File: src/rtl/delay_pkg.sv
// ============================================================================
// Module      : delay_pkg
// Description : Shared helpers for the stallable multi-lane delay line.
// Revision    : 1.0 - initial release
// ============================================================================
`default_nettype none

package delay_pkg;

  localparam int DEFAULT_MAX_DEPTH = 16;

  // Width needed to hold any value 0..max inclusive.
  function automatic int depth_width(input int max);
    return (max < 1) ? 1 : $clog2(max + 1);
  endfunction

  function automatic int clamp_depth(input int d, input int max);
    if (d < 1)   return 1;
    if (d > max) return max;
    return d;
  endfunction

endpackage

`default_nettype wire

File: src/rtl/delay_line_mem.sv
// ============================================================================
// Module      : delay_line_mem
// Description : Register-file storage, synchronous write, asynchronous read.
// Revision    : 1.0 - initial release
// ============================================================================
`default_nettype none

module delay_line_mem #(
  parameter int DEPTH  = 16,
  parameter int DATA_W = 48,
  parameter int AW     = 4
) (
  input  logic              clk,
  input  logic              we_i,
  input  logic [AW-1:0]     waddr_i,
  input  logic [DATA_W-1:0] wdata_i,
  input  logic [AW-1:0]     raddr_i,
  output logic [DATA_W-1:0] rdata_o
);

  logic [DATA_W-1:0] mem_q [DEPTH];

  always_ff @(posedge clk) begin
    if (we_i) mem_q[waddr_i] <= wdata_i;
  end

  assign rdata_o = mem_q[raddr_i];

endmodule

`default_nettype wire

File: src/rtl/stall_delay_line.sv
// ============================================================================
// Module      : stall_delay_line
// Description : Multi-lane stallable delay line, runtime-programmable depth.
// Revision    : 1.0 - initial release
// ============================================================================
`default_nettype none

module stall_delay_line
  import delay_pkg::*;
#(
  parameter  int WIDTH     = 24,
  parameter  int LANES     = 2,
  parameter  int MAX_DEPTH = DEFAULT_MAX_DEPTH,
  localparam int DW        = depth_width(MAX_DEPTH)
) (
  input  logic                   clk,
  input  logic                   rst,
  input  logic                   en,
  input  logic                   flush,
  input  logic                   cfg_load,
  input  logic [DW-1:0]          cfg_depth,
  input  logic                   in_valid,
  input  logic [LANES*WIDTH-1:0] in_data,
  output logic                   out_valid,
  output logic [LANES*WIDTH-1:0] out_data,
  output logic [DW-1:0]          occupancy,
  output logic                   empty
);

  localparam int PW = (MAX_DEPTH > 1) ? $clog2(MAX_DEPTH) : 1;

  typedef logic [LANES-1:0][WIDTH-1:0] lane_vec_t;

  logic [PW-1:0]        ptr_q, ptr_d;
  logic [DW-1:0]        depth_q, depth_d;
  logic [MAX_DEPTH-1:0] vld_q, vld_d;
  logic [DW-1:0]        occ_q, occ_d;

  logic                   adv;
  logic [LANES*WIDTH-1:0] rd_data;
  lane_vec_t              rd_lanes;

  assign adv = en && !flush && !cfg_load;

  always_comb begin
    ptr_d   = ptr_q;
    depth_d = depth_q;
    vld_d   = vld_q;
    occ_d   = occ_q;
    if (cfg_load) begin
      depth_d = DW'(clamp_depth(int'(cfg_depth), MAX_DEPTH));
      ptr_d   = '0;
      vld_d   = '0;
      occ_d   = '0;
    end else if (flush) begin
      ptr_d = '0;
      vld_d = '0;
      occ_d = '0;
    end else if (en) begin
      vld_d[ptr_q] = in_valid;
      // Wrap at the programmed depth, not at MAX_DEPTH.
      ptr_d = (DW'(ptr_q) == depth_q - DW'(1)) ? '0 : ptr_q + PW'(1);
      occ_d = occ_q + DW'(in_valid) - DW'(vld_q[ptr_q]);
    end
  end

  always_ff @(posedge clk or posedge rst) begin
    if (rst) begin
      ptr_q   <= '0;
      depth_q <= DW'(MAX_DEPTH);
      vld_q   <= '0;
      occ_q   <= '0;
    end else begin
      ptr_q   <= ptr_d;
      depth_q <= depth_d;
      vld_q   <= vld_d;
      occ_q   <= occ_d;
    end
  end

  delay_line_mem #(
    .DEPTH  (MAX_DEPTH),
    .DATA_W (LANES*WIDTH),
    .AW     (PW)
  ) u_mem (
    .clk     (clk),
    .we_i    (adv),
    .waddr_i (ptr_q),
    .wdata_i (in_data),
    .raddr_i (ptr_q),
    .rdata_o (rd_data)
  );

  assign rd_lanes  = rd_data;
  assign out_valid = vld_q[ptr_q];
  assign out_data  = out_valid ? rd_lanes : '0;
  assign occupancy = occ_q;
  assign empty     = (occ_q == '0);

endmodule

`default_nettype wire

File: config.mk
export PLATFORM = asap7
export DESIGN_NAME = stall_delay_line
export DESIGN_NICKNAME = d
export VERILOG_FILES = /design/src/rtl/delay_pkg.sv /design/src/rtl/delay_line_mem.sv /design/src/rtl/stall_delay_line.sv
export SDC_FILE = /design/constraint.sdc
export NUM_CORES = 1
export LEC_CHECK = 0
export ABC_AREA = 1
export BUFFER_PORTS_ARGS = -buffer_cell BUFx2_ASAP7_75t_R
export CAP_MARGIN = 15
export CORE_MARGIN = 1
export CORE_UTILIZATION = 60
export CORNER = WC
export DETAILED_ROUTE_END_ITERATION = 7
export GPL_TIMING_DRIVEN = 0
export PLACE_DENSITY = 0.77
export SKIP_LAST_GASP = 1
export SLEW_MARGIN = 25
export SYNTH_ARGS = -nofsm -noshare
export SYNTH_HDL_FRONTEND = slang
export SYNTH_SLANG_ARGS = --single-unit
File: constraint.sdc
# times in ps, capacitances in fF
create_clock -name clk -period 696 [get_ports clk]
set_input_delay 69.6 -clock clk [delete_from_list [all_inputs] [get_ports clk]]
set_output_delay 69.6 -clock clk [all_outputs]
set_load 3 [all_outputs]
==> flow_summary.toml, run 1 <==
[power_and_ir_drop]
power.leakage_uw = 7.777
p_per_area_mw_per_mm2 = 3931
vdd_drop_max_mv = 2.584
totalPowerFinal_uw = 2215

[yosys]
ys_warn_count = 1
yosysSeqAreaShare_pct = 46.67
synth.distinct_cells = 38
yosys-top-cells-area = "DFFHQNx1, AO21x1, NOR2x1"
syn_inst = 3711
yosys.area.top_type = "DFFHQNx1"
yosys.area.top_type_share_pct = 44.41
ys_ff_latch = 798
syn_area_um2 = 504.2
syn_avg_cell_area_um2 = 0.1359

[detailed_routing]
vias = 38410
drc = 0
wirelength_um = 15680
drt_iter0_markers = 1111
antenna_left = 0
avgViaCountPerCell = 8.801
wire_per_inst_um = 3.592
first_pass_iters = 4

[floorplanning]
fp.dieH_um = 30.99
core-area_um2 = 836.2
ios = 114
die_w_um = 30.99
die_area_um2 = 960.3
start_util_pct = 60.30
rows = 107

[final_layout]
drive_gt1_share_pct = 23.66
antenna_cells = 0
postLayoutCoreUtil_pct = 67.37
area.growth.synth_to_final_pct = 11.73
seqCellArea_um2 = 235.3
fillCellCount = 4346
finalNonFillerCells = 4364
multi_input_area_um2 = 232.9
fin_nets = 4121

[critical_path]
arrival_ps = 670
cp-start-kind = "flop"
criticalPathCategory = "reg2out"
critPathMaxFanout = 10
worst_setup_path_end_kind = "primary output"
critical_path_required_ps = 626

[cts]
cts_tree = "done"
clkTransAtPathRegs_ps = 26
cts_buffers = 44
clk_latency_ps = 148
cts_sinks = 798
cts-root-buf = "BUFx8"
clock_path_buffers = 3
htree_num_levels = 2

[placed_design]
io_buffer_count = 113
place_congestion = 0.6306
dpl.cell_count = 4123
hpwl_um = 10180
dp_slack_ps = -52.81

[sta]
rsz0062_at_grt = "yes"
maxSlewViolCount = 0
clock_skew_ps = 17.91
setup_viol = 48
layout_setup_ws_ps = -43.47
max_slew_margin_pct = 49.80
fmax_mhz = 1352
fin_tns_setup_ps = -1414
fin_crit_ps = 739.5
tightest_slew_ps = 160.6
timing.final.crit_share_pct = 106.2
hold_viol_final = 0

[job]
drv_cap = 0

[status]
violations = "setup timing"
status = "finished with violations"

[global_routing]
grt_use_total_pct = 18.97
gr-total-overflow = 0
grt_max_degree = 25
grt_pass1_vias = 32610
grt_pass1_wl_um = 21560

[min_path]
worst_hold_path_type = "in2reg"
## power by group
part / total [µW] / switching [µW] / internal (µW)
logic: 231 / 106 / 120
registers: 1150 / 30.0 / 1120
clock network: 830 / 383 / 446
## critical path, cell delays in order, from the launching register on
cell and delay [ps]:
DFFASRHQNx1 88, BUFx6f 45, NOR2x2 34, INVx4 30, BUFx12f 42, BUFx12f 32, OAI22x1 28, AO221x1 56
AOI22x1 27, AND3x1 45, NOR2x1 22, BUFx3 40
## through the flow
step | hold slack [ps] | cell area (µm²)
after CTS | 0.08546 | 562.8
after floorplan | 78.99 | 505.5
final | 20.14 | 563.4
after global routing | 16.11 | 563.4
after global placement | 91.12 | 521.6
after detailed placement | 86.23 | 521.9
## cells by family (layout without fill, tap and decap cells)
| group | Yosys count | after routing | synth area share (%) |
|---|---|---|---|
| xor+xnor | 12 | 12 | 0.3875 |
| compound gates | 1386 | 1386 | 29.38 |
| other cells | 1 | 30 | 0.008675 |
| buf+inv | 577 | 933 | 7.203 |
| simple gates | 937 | 937 | 16.35 |
| flops | 798 | 798 | 46.67 |
## layer usage
layer  global-route usage [%]  routed length [µm]  up-vias
M5                      5.049                 665       34
M7                    0.02308                   2        -
M3                      37.79                7289     3716
M6                     0.2001                  43        2
M1                          -                   -    13250
M4                      7.945                2784      502
M2                      42.17                4889    20910
## cell usage after synthesis (all sizes together)
| cell | instances |
|---|---|
| AND2 | 18 |
| AND3 | 35 |
| AND5 | 2 |
| AO21 | 873 |
| AO22 | 35 |
| AO221 | 96 |
| AO32 | 11 |
| AOI21 | 18 |
| AOI22 | 21 |
| BUF | 340 |
| DFFASRHQN | 30 |
| DFFHQN | 768 |
| INV | 237 |
| NAND2 | 42 |
| NAND3 | 1 |
| NOR2 | 832 |
| OA21 | 28 |
| OA22 | 192 |
| OAI21 | 15 |
| OAI22 | 97 |
| OR2 | 3 |
| OR3 | 4 |
| TIEHI | 1 |
| XNOR2 | 4 |
| XOR2 | 8 |
## placed cells by master (no fill, tap or decap), types with 5 or more instances in the layout
cell type / n
NOR2x1: 828
AO221x1: 96
AO22x1: 35
NAND2x1: 38
BUFx16f: 40
DFFASRHQNx1: 30
BUFx2: 474
BUFx4f: 28
XOR2x2: 7
BUFx3: 54
AO32x1: 11
AND2x2: 16
OA21x2: 28
OAI22x1: 97
DFFHQNx1: 768
OA22x2: 192
OAI21x1: 15
BUFx8: 5
TIEHIx1: 30
BUFx12f: 30
INVx1: 224
BUFx6f: 40
AO21x1: 873
BUFx10: 9
INVx2: 6
AOI22x1: 21
AND3x1: 34
INVx3: 6
AOI21x1: 18
## final timing paths
| path | to | cells past startpoint | from | slack [ps] |
|---|---|---|---|---|
| min in group asynchronous | depth_q[2] | 6 | rst | 29 |
| min | vld_q[11] | 5 | en | 20 |
| max reg2reg | u_mem.mem_q[1][41] | 11 | ptr_q[0] | 55 |
| min reg2reg | occupancy[0] | 1 | occupancy[0] | 93 |
| max | out_data[9] | 11 | ptr_q[1] | -43 |
| max in group asynchronous | depth_q[4] | 7 | rst | 575 |
## registers in the layout, summed over array words and instances (netlist names)
register	count
u_mem.mem_q	768
vld_q	16
depth_q	5
occupancy	5
ptr_q	4
## layout make-up
class,instances,area share [%]
multi-input combinational,2335,41.34
buffer,340,5.655
tie,30,0.2329
inverter,237,1.915
clock buffer,71,3.308
clock inverter,9,0.2433
sequential,798,41.77
tap,268,1.387
timing repair buffer,276,4.146
## what timing repair did
action | in CTS | in global routing
gates cloned | 12 | 0
hold endpoints to repair | 313 | 10
setup buffers | 24 | 2
setup endpoints to repair | 52 | 48
hold buffers | 120 | 3
pin swaps | 29 | 6
gates resized for setup | 258 | 8
(Power assumes the default switching activity.)
==> inputs of run 2 (changes only) <==
--- a/config.mk
+++ b/config.mk
@@ -10,4 +10,6 @@
 export CAP_MARGIN = 15
+export CELL_PAD_IN_SITES_DETAIL_PLACEMENT = 2
+export CELL_PAD_IN_SITES_GLOBAL_PLACEMENT = 2
 export CORE_MARGIN = 1
-export CORE_UTILIZATION = 60
+export CORE_UTILIZATION = 43
 export CORNER = WC
@@ -15,3 +17,3 @@
 export GPL_TIMING_DRIVEN = 0
-export PLACE_DENSITY = 0.77
+export PLACE_DENSITY = 0.8
 export SKIP_LAST_GASP = 1
@@ -21 +23,2 @@
 export SYNTH_SLANG_ARGS = --single-unit
+export TNS_END_PERCENT = 50
--- a/constraint.sdc
+++ b/constraint.sdc
@@ -4,2 +4,2 @@
 set_output_delay 69.6 -clock clk [all_outputs]
-set_load 3 [all_outputs]
+set_load 2 [all_outputs]
==> run 2 against run 1 <==
Against the previous run:
- the run still ends with setup timing unresolved
- setup slack got worse by 5.5 ps
- die area rose by 37%
- cell count rose by 0.96%
- count of clock-buffer cells in the layout rose by 7
- sequential power barely moved
- critical path type unchanged
- largest cell class unchanged
==> flow_summary.toml, run 2 (synthesis results as in run 1) <==
[cts]
clkTransAtPathRegs_ps = 28
cts_sinks = 798
cts_tree = "done"
clk_latency_ps = 150
htree_num_levels = 2
clock_path_buffers = 3
cts-root-buf = "BUFx8"
cts_buffers = 47

[final_layout]
antenna_cells = 0
multi_input_area_um2 = 232.9
fillCellCount = 7372
reg_top3 = "u_mem.mem_q (768), vld_q (16)"
fin_nets = 4110
layout_common_cells = "AO21x1, NOR2x1, DFFHQNx1"
area.growth.synth_to_final_pct = 11.44
final_area_um2 = 561.9
seqCellArea_um2 = 235.3
top_register = "u_mem.mem_q"
final_common_cell = "AO21x1"
largest_reg_flops = 768
drive_gt1_share_pct = 23.57

[critical_path]
setup.worst_path.start = "ptr_q[0]"
reg2reg_from = "ptr_q[0]"
arrival_ps = 675
cpMaxStageDelayCell = "DFFASRHQNx1"
crit_buf_inv = 7
critPathMaxFanout = 10
critPathMaxStageDelay_ps = 96
criticalPathCategory = "reg2out"
crit_top_cell = "BUFx6f"
cp-start-kind = "flop"
critical_path_required_ps = 626
worst_setup_path_end_kind = "primary output"
crit_family = "buffers and inverters"
cp_cell_sequence = "BUFx6f -> INVx5 -> BUFx12f -> NOR2x2 -> INVx4 -> BUFx4f -> BUFx6f -> OA22x2 -> AO21x1 -> AND3x1 -> NOR2x1 -> BUFx2"

[power_and_ir_drop]
p_sw_uw = 537.6
clockPowerShare_pct = 38.6
intPower_uw = 1715
swShare_pct = 23.79
p_per_area_mw_per_mm2 = 4021
totalPowerFinal_uw = 2260
p_seq_share_pct = 51.1
combPwrFrac_pct = 10.3
vdd_drop_max_mv = 1.834
power.leakage_uw = 7.646

[floorplanning]
ios = 114
core-area_mm2 = 0.001163
start_util_pct = 43.36
die_area_mm2 = 0.001314
fp.dieH_um = 36.24
die_w_um = 36.24
rows = 126

[sta]
hold_viol_final = 0
rsz0062_at_grt = "yes"
fin_tns_setup_ps = -1816
layout_setup_ws_ps = -48.95
fmax_mhz = 1342
clock_skew_ps = 14.09
setup_viol = 48
max_slew_margin_pct = 40.18
fin_crit_ps = 744.9
timing.final.crit_share_pct = 107.0
tightest_slew_ps = 191.4
hold_ws_ps = 16.32
maxSlewViolCount = 0

[placed_design]
placed_cell_area_um2 = 523.3
hpwl_um = 11940
place_congestion = 0.6125
io_buffer_count = 113

[detailed_routing]
vias = 39060
wl_m2_um = 7005
drt_iter0_markers = 749
wl_m4_um = 2044
avgViaCountPerCell = 8.865
wirelength_um = 18330
wl_m3_um = 8689
antenna_left = 0
drc = 0
first_pass_iters = 4
wire_per_inst_um = 4.160

[global_routing]
grt_max_degree = 23
grt_use_total_pct = 16.28
grt_pass1_vias = 34310
grt_pass1_wl_um = 24730
gr-total-overflow = 0

[status]
violations = "setup timing"
status = "finished with violations"

[min_path]
hold_start = "in_data[22]"
worst_hold_path_type = "in2reg"

[job]
drv_cap = 0
==> run 2: cell types whose count changed in the layout (fill, tap and decap cells not counted), moves of 2 or more <==
cell,change
BUFx10,+4
BUFx4,-2
BUFx6f,-5
BUFx16f,+3
BUFx2,+7
BUFx4f,+4
BUFx12f,-16
==> run 2: metrics by stage <==
stage / setup slack, ps / cells / util, %
2_1_floorplan: 138.8 / 3740 / -
3_3_place_gp: -68.85 / 4169 / 44.97
3_5_place_dp: -66.23 / 4171 / 45.00
4_1_cts: -51.85 / 4405 / 48.27
5_1_grt: -71.44 / 4406 / 48.32
6_report: -48.95 / 4406 / 48.32
==> run 2: final cells by class <==
type	count	area share, %
flip-flops and latches	798	41.88
multi-input cells	2335	41.45
plain buffers	340	5.420
repair buffers	262	3.661
clock buffers	78	3.544
inverters	237	1.920
well taps	316	1.640
clock inverters	10	0.2543
tie cells	30	0.2335
==> run 2: path summary, 6_finish.rpt <==
path                                      end  slack, ps  cells past startpoint
setup / recovery                 out_data[33]        -49                     12
hold / removal             u_mem.mem_q[0][22]         16                      4
setup reg to reg           u_mem.mem_q[8][11]         28                     11
hold reg to reg                  occupancy[0]         94                      1
max in group asynchronous          depth_q[4]        606                      6
min in group asynchronous        occupancy[3]         36                      6
==> run 2: power by group through the flow <==
stage / logic, µW / clock network (µW) / registers [µW]
floorplan: 167 / 0 / 1180
global placement: 208 / 0 / 1190
detailed placement: 211 / 0 / 1190
CTS: 229 / 871 / 1160
global route: 240 / 901 / 1160
finish: 232 / 873 / 1150
==> run 2: timing repair <==
action / in CTS / in global routing
setup buffers: 22 / 1
pin swaps: 14 / 16
endpoints found under the hold margin: 326 / 0
gates resized for setup: 201 / 20
endpoints found under the setup margin: 49 / 49
gates cloned: 5 / 0
hold buffers: 119 / 0
==> run 2: layer usage <==
layer | vias to the layer above | track usage (%) | share of wire [%]
M7 | - | 0 | 0
M2 | 22880 | 38.16 | 38
M5 | 4 | 3.658 | 3.2
M3 | 2615 | 32.90 | 47
M4 | 332 | 4.638 | 11
M6 | 0 | 0 | 0
M1 | 13230 | - | -
==> run 2: worst min-delay path, cell delays in order <==
cell and delay (ps):
BUFx2 23, BUFx2 28, BUFx2 36, AO21x1 34
==> inputs of run 3 (changes only) <==
CORE_UTILIZATION = 44   (was 43)
CTS_BUF_LIST = BUFx8_ASAP7_75t_R   (was unset)
PLACE_DENSITY = 0.82   (was 0.8)
==> run 3 against run 2 <==
Against the previous run:
- the flow still finishes with violations (setup timing)
- flip-flop and latch count stayed put
- via count rose by 0.85%
- register-to-register slack worse by 2 ps
- clock power grew 1%
- largest cell class unchanged
==> flow_summary.toml, run 3 (synthesis results as in run 1) <==
[status]
status = "finished with violations"
violations = "setup timing"

[cts]
cts_buffers = 99
cts_sinks = 798
clkTransAtPathRegs_ps = 23
htree_num_levels = 3
clk_latency_ps = 137
clock_path_buffers = 3
cts-root-buf = "BUFx8"
cts_tree = "done"

[min_path]
holdPathStages = 3
hold_start = "in_data[27]"
worst_hold_path_type = "in2reg"

[critical_path]
r2r_cells = 12
cp-start-kind = "flop"
criticalPathCategory = "reg2out"
worst_setup_path_end_kind = "primary output"
critPathMaxFanout = 10
cpMaxStageDelayCell = "DFFASRHQNx1"
critPathMaxStageDelay_ps = 92
rrSetupSlack_ps = 27
critical_path_required_ps = 626
arrival_ps = 654
setup.worst_path.start = "ptr_q[0]"
crit_top_cell = "BUFx3"
reg2reg_from = "ptr_q[0]"
cp_cell_sequence = "BUFx6f -> BUFx3 -> NAND2x2 -> BUFx3 -> BUFx3 -> OA22x2 -> AO21x1 -> NAND2x1 -> OA21x2 -> BUFx6f"

[placed_design]
hpwl_um = 11870
place_congestion = 0.6158
io_buffer_count = 113
placed_cell_area_um2 = 523.2

[final_layout]
antenna_cells = 0
postLayoutCoreUtil_pct = 49.69
final_area_um2 = 566.9
layout_common_cells = "AO21x1, NOR2x1, DFFHQNx1"
reg_top3 = "u_mem.mem_q (768), vld_q (16)"
area.growth.synth_to_final_pct = 12.43
fillCellCount = 7237
top_register = "u_mem.mem_q"
largest_reg_flops = 768
final_common_cell = "AO21x1"
drive_gt1_share_pct = 24.15
fin_nets = 4163

[sta]
hold_viol_final = 0
max_slew_margin_pct = 49.12
maxSlewViolCount = 0
tightest_slew_ps = 162.8
fmax_mhz = 1382
layout_setup_ws_ps = -27.82
rsz0062_at_grt = "yes"
clock_skew_ps = 6.250
setup_viol = 48
hold_ws_ps = 10.94
fin_crit_ps = 723.8
timing.final.crit_share_pct = 104.0

[global_routing]
grt_max_degree = 15
grt_pass1_wl_um = 24880
grt_pass1_vias = 35080
grt_use_total_pct = 16.79
gr-total-overflow = 0

[floorplanning]
start_util_pct = 44.20
die_area_mm2 = 0.001285
fp.dieH_um = 35.85
ios = 114
rows = 125
core-area_mm2 = 0.001141
die_w_um = 35.85

[detailed_routing]
wirelength_um = 18410
vias = 39390
first_pass_iters = 4
drt_iter0_markers = 1020
antenna_left = 0
drc = 0
wire_per_inst_um = 4.096
avgViaCountPerCell = 8.763

[power_and_ir_drop]
p_per_area_mw_per_mm2 = 4009
p_sw_uw = 536.5
vdd_drop_max_mv = 1.423
p_seq_share_pct = 50.8
clockPowerShare_pct = 38.8
power.leakage_uw = 7.716
swShare_pct = 23.61
combPwrFrac_pct = 10.4
intPower_uw = 1729

[job]
drv_cap = 0
run 3: final cells by class:
type,count,area (µm²),area share (%)
sequential,798,235.3,41.51
multi-input combinational,2335,232.9,41.09
buffer,340,31.83,5.614
clock buffer,125,21.87,3.858
timing repair buffer,263,21.08,3.719
inverter,237,10.88,1.919
tap,313,9.127,1.610
clock inverter,54,2.552,0.4501
tie,30,1.312,0.2315
run 3: power groups by stage:
stage	clock [µW]	sequential (µW)	combinational (µW)
after CTS	878	1160	230
after global placement	0	1190	208
final	882	1160	235
after floorplan	0	1180	167
after detailed placement	0	1190	211
after global routing	915	1160	243
run 3: critical path: cells and delay by family, from the launching register on:
family	cells	cell delay, ps
buffers and inverters	5	234
flip-flops	1	92
AO/OA/AOI/OAI	3	125
AND/OR/NAND/NOR	2	55
run 3: path summary, 6_finish.rpt:
check / endpoint
worst min register to register: occupancy[0]
worst max-delay path: out_data[30]
max in group asynchronous: depth_q[4]
min in group asynchronous: ptr_q[3]
worst max register to register: u_mem.mem_q[1][24]
worst min-delay path: u_mem.mem_q[15][27]
run 3: metrics by stage:
stage               total power (µW)  setup TNS (ps)  worst slack, ps  instances
floorplan                       1352               0            138.8       3740
global placement                1397           -1216           -73.67       4166
detailed placement              1399           -1110           -76.87       4168
CTS                             2263           -1331           -33.44       4483
global route                    2315           -1932           -48.29       4495
finish                          2273          -928.2           -27.82       4495
run 3: timing repair:
item | 4_1_cts | 5_1_grt
resized for setup | 230 | 35
hold buffers | 112 | 1
pin swaps | 13 | 20
cloned | 4 | 2
endpoints found under the setup margin | 49 | 49
hold endpoints to repair | 324 | 4
setup buffers | 20 | 9
run 3: per-layer routing:
metal  GRT usage, %  up-vias  wire (µm)
M6                0        0         20
M5            3.542       10        528
M7                0        -          0
M1                -    13380          -
M2            38.22    22830       6751
M3            34.53     2799       8897
M4            5.449      375       2213
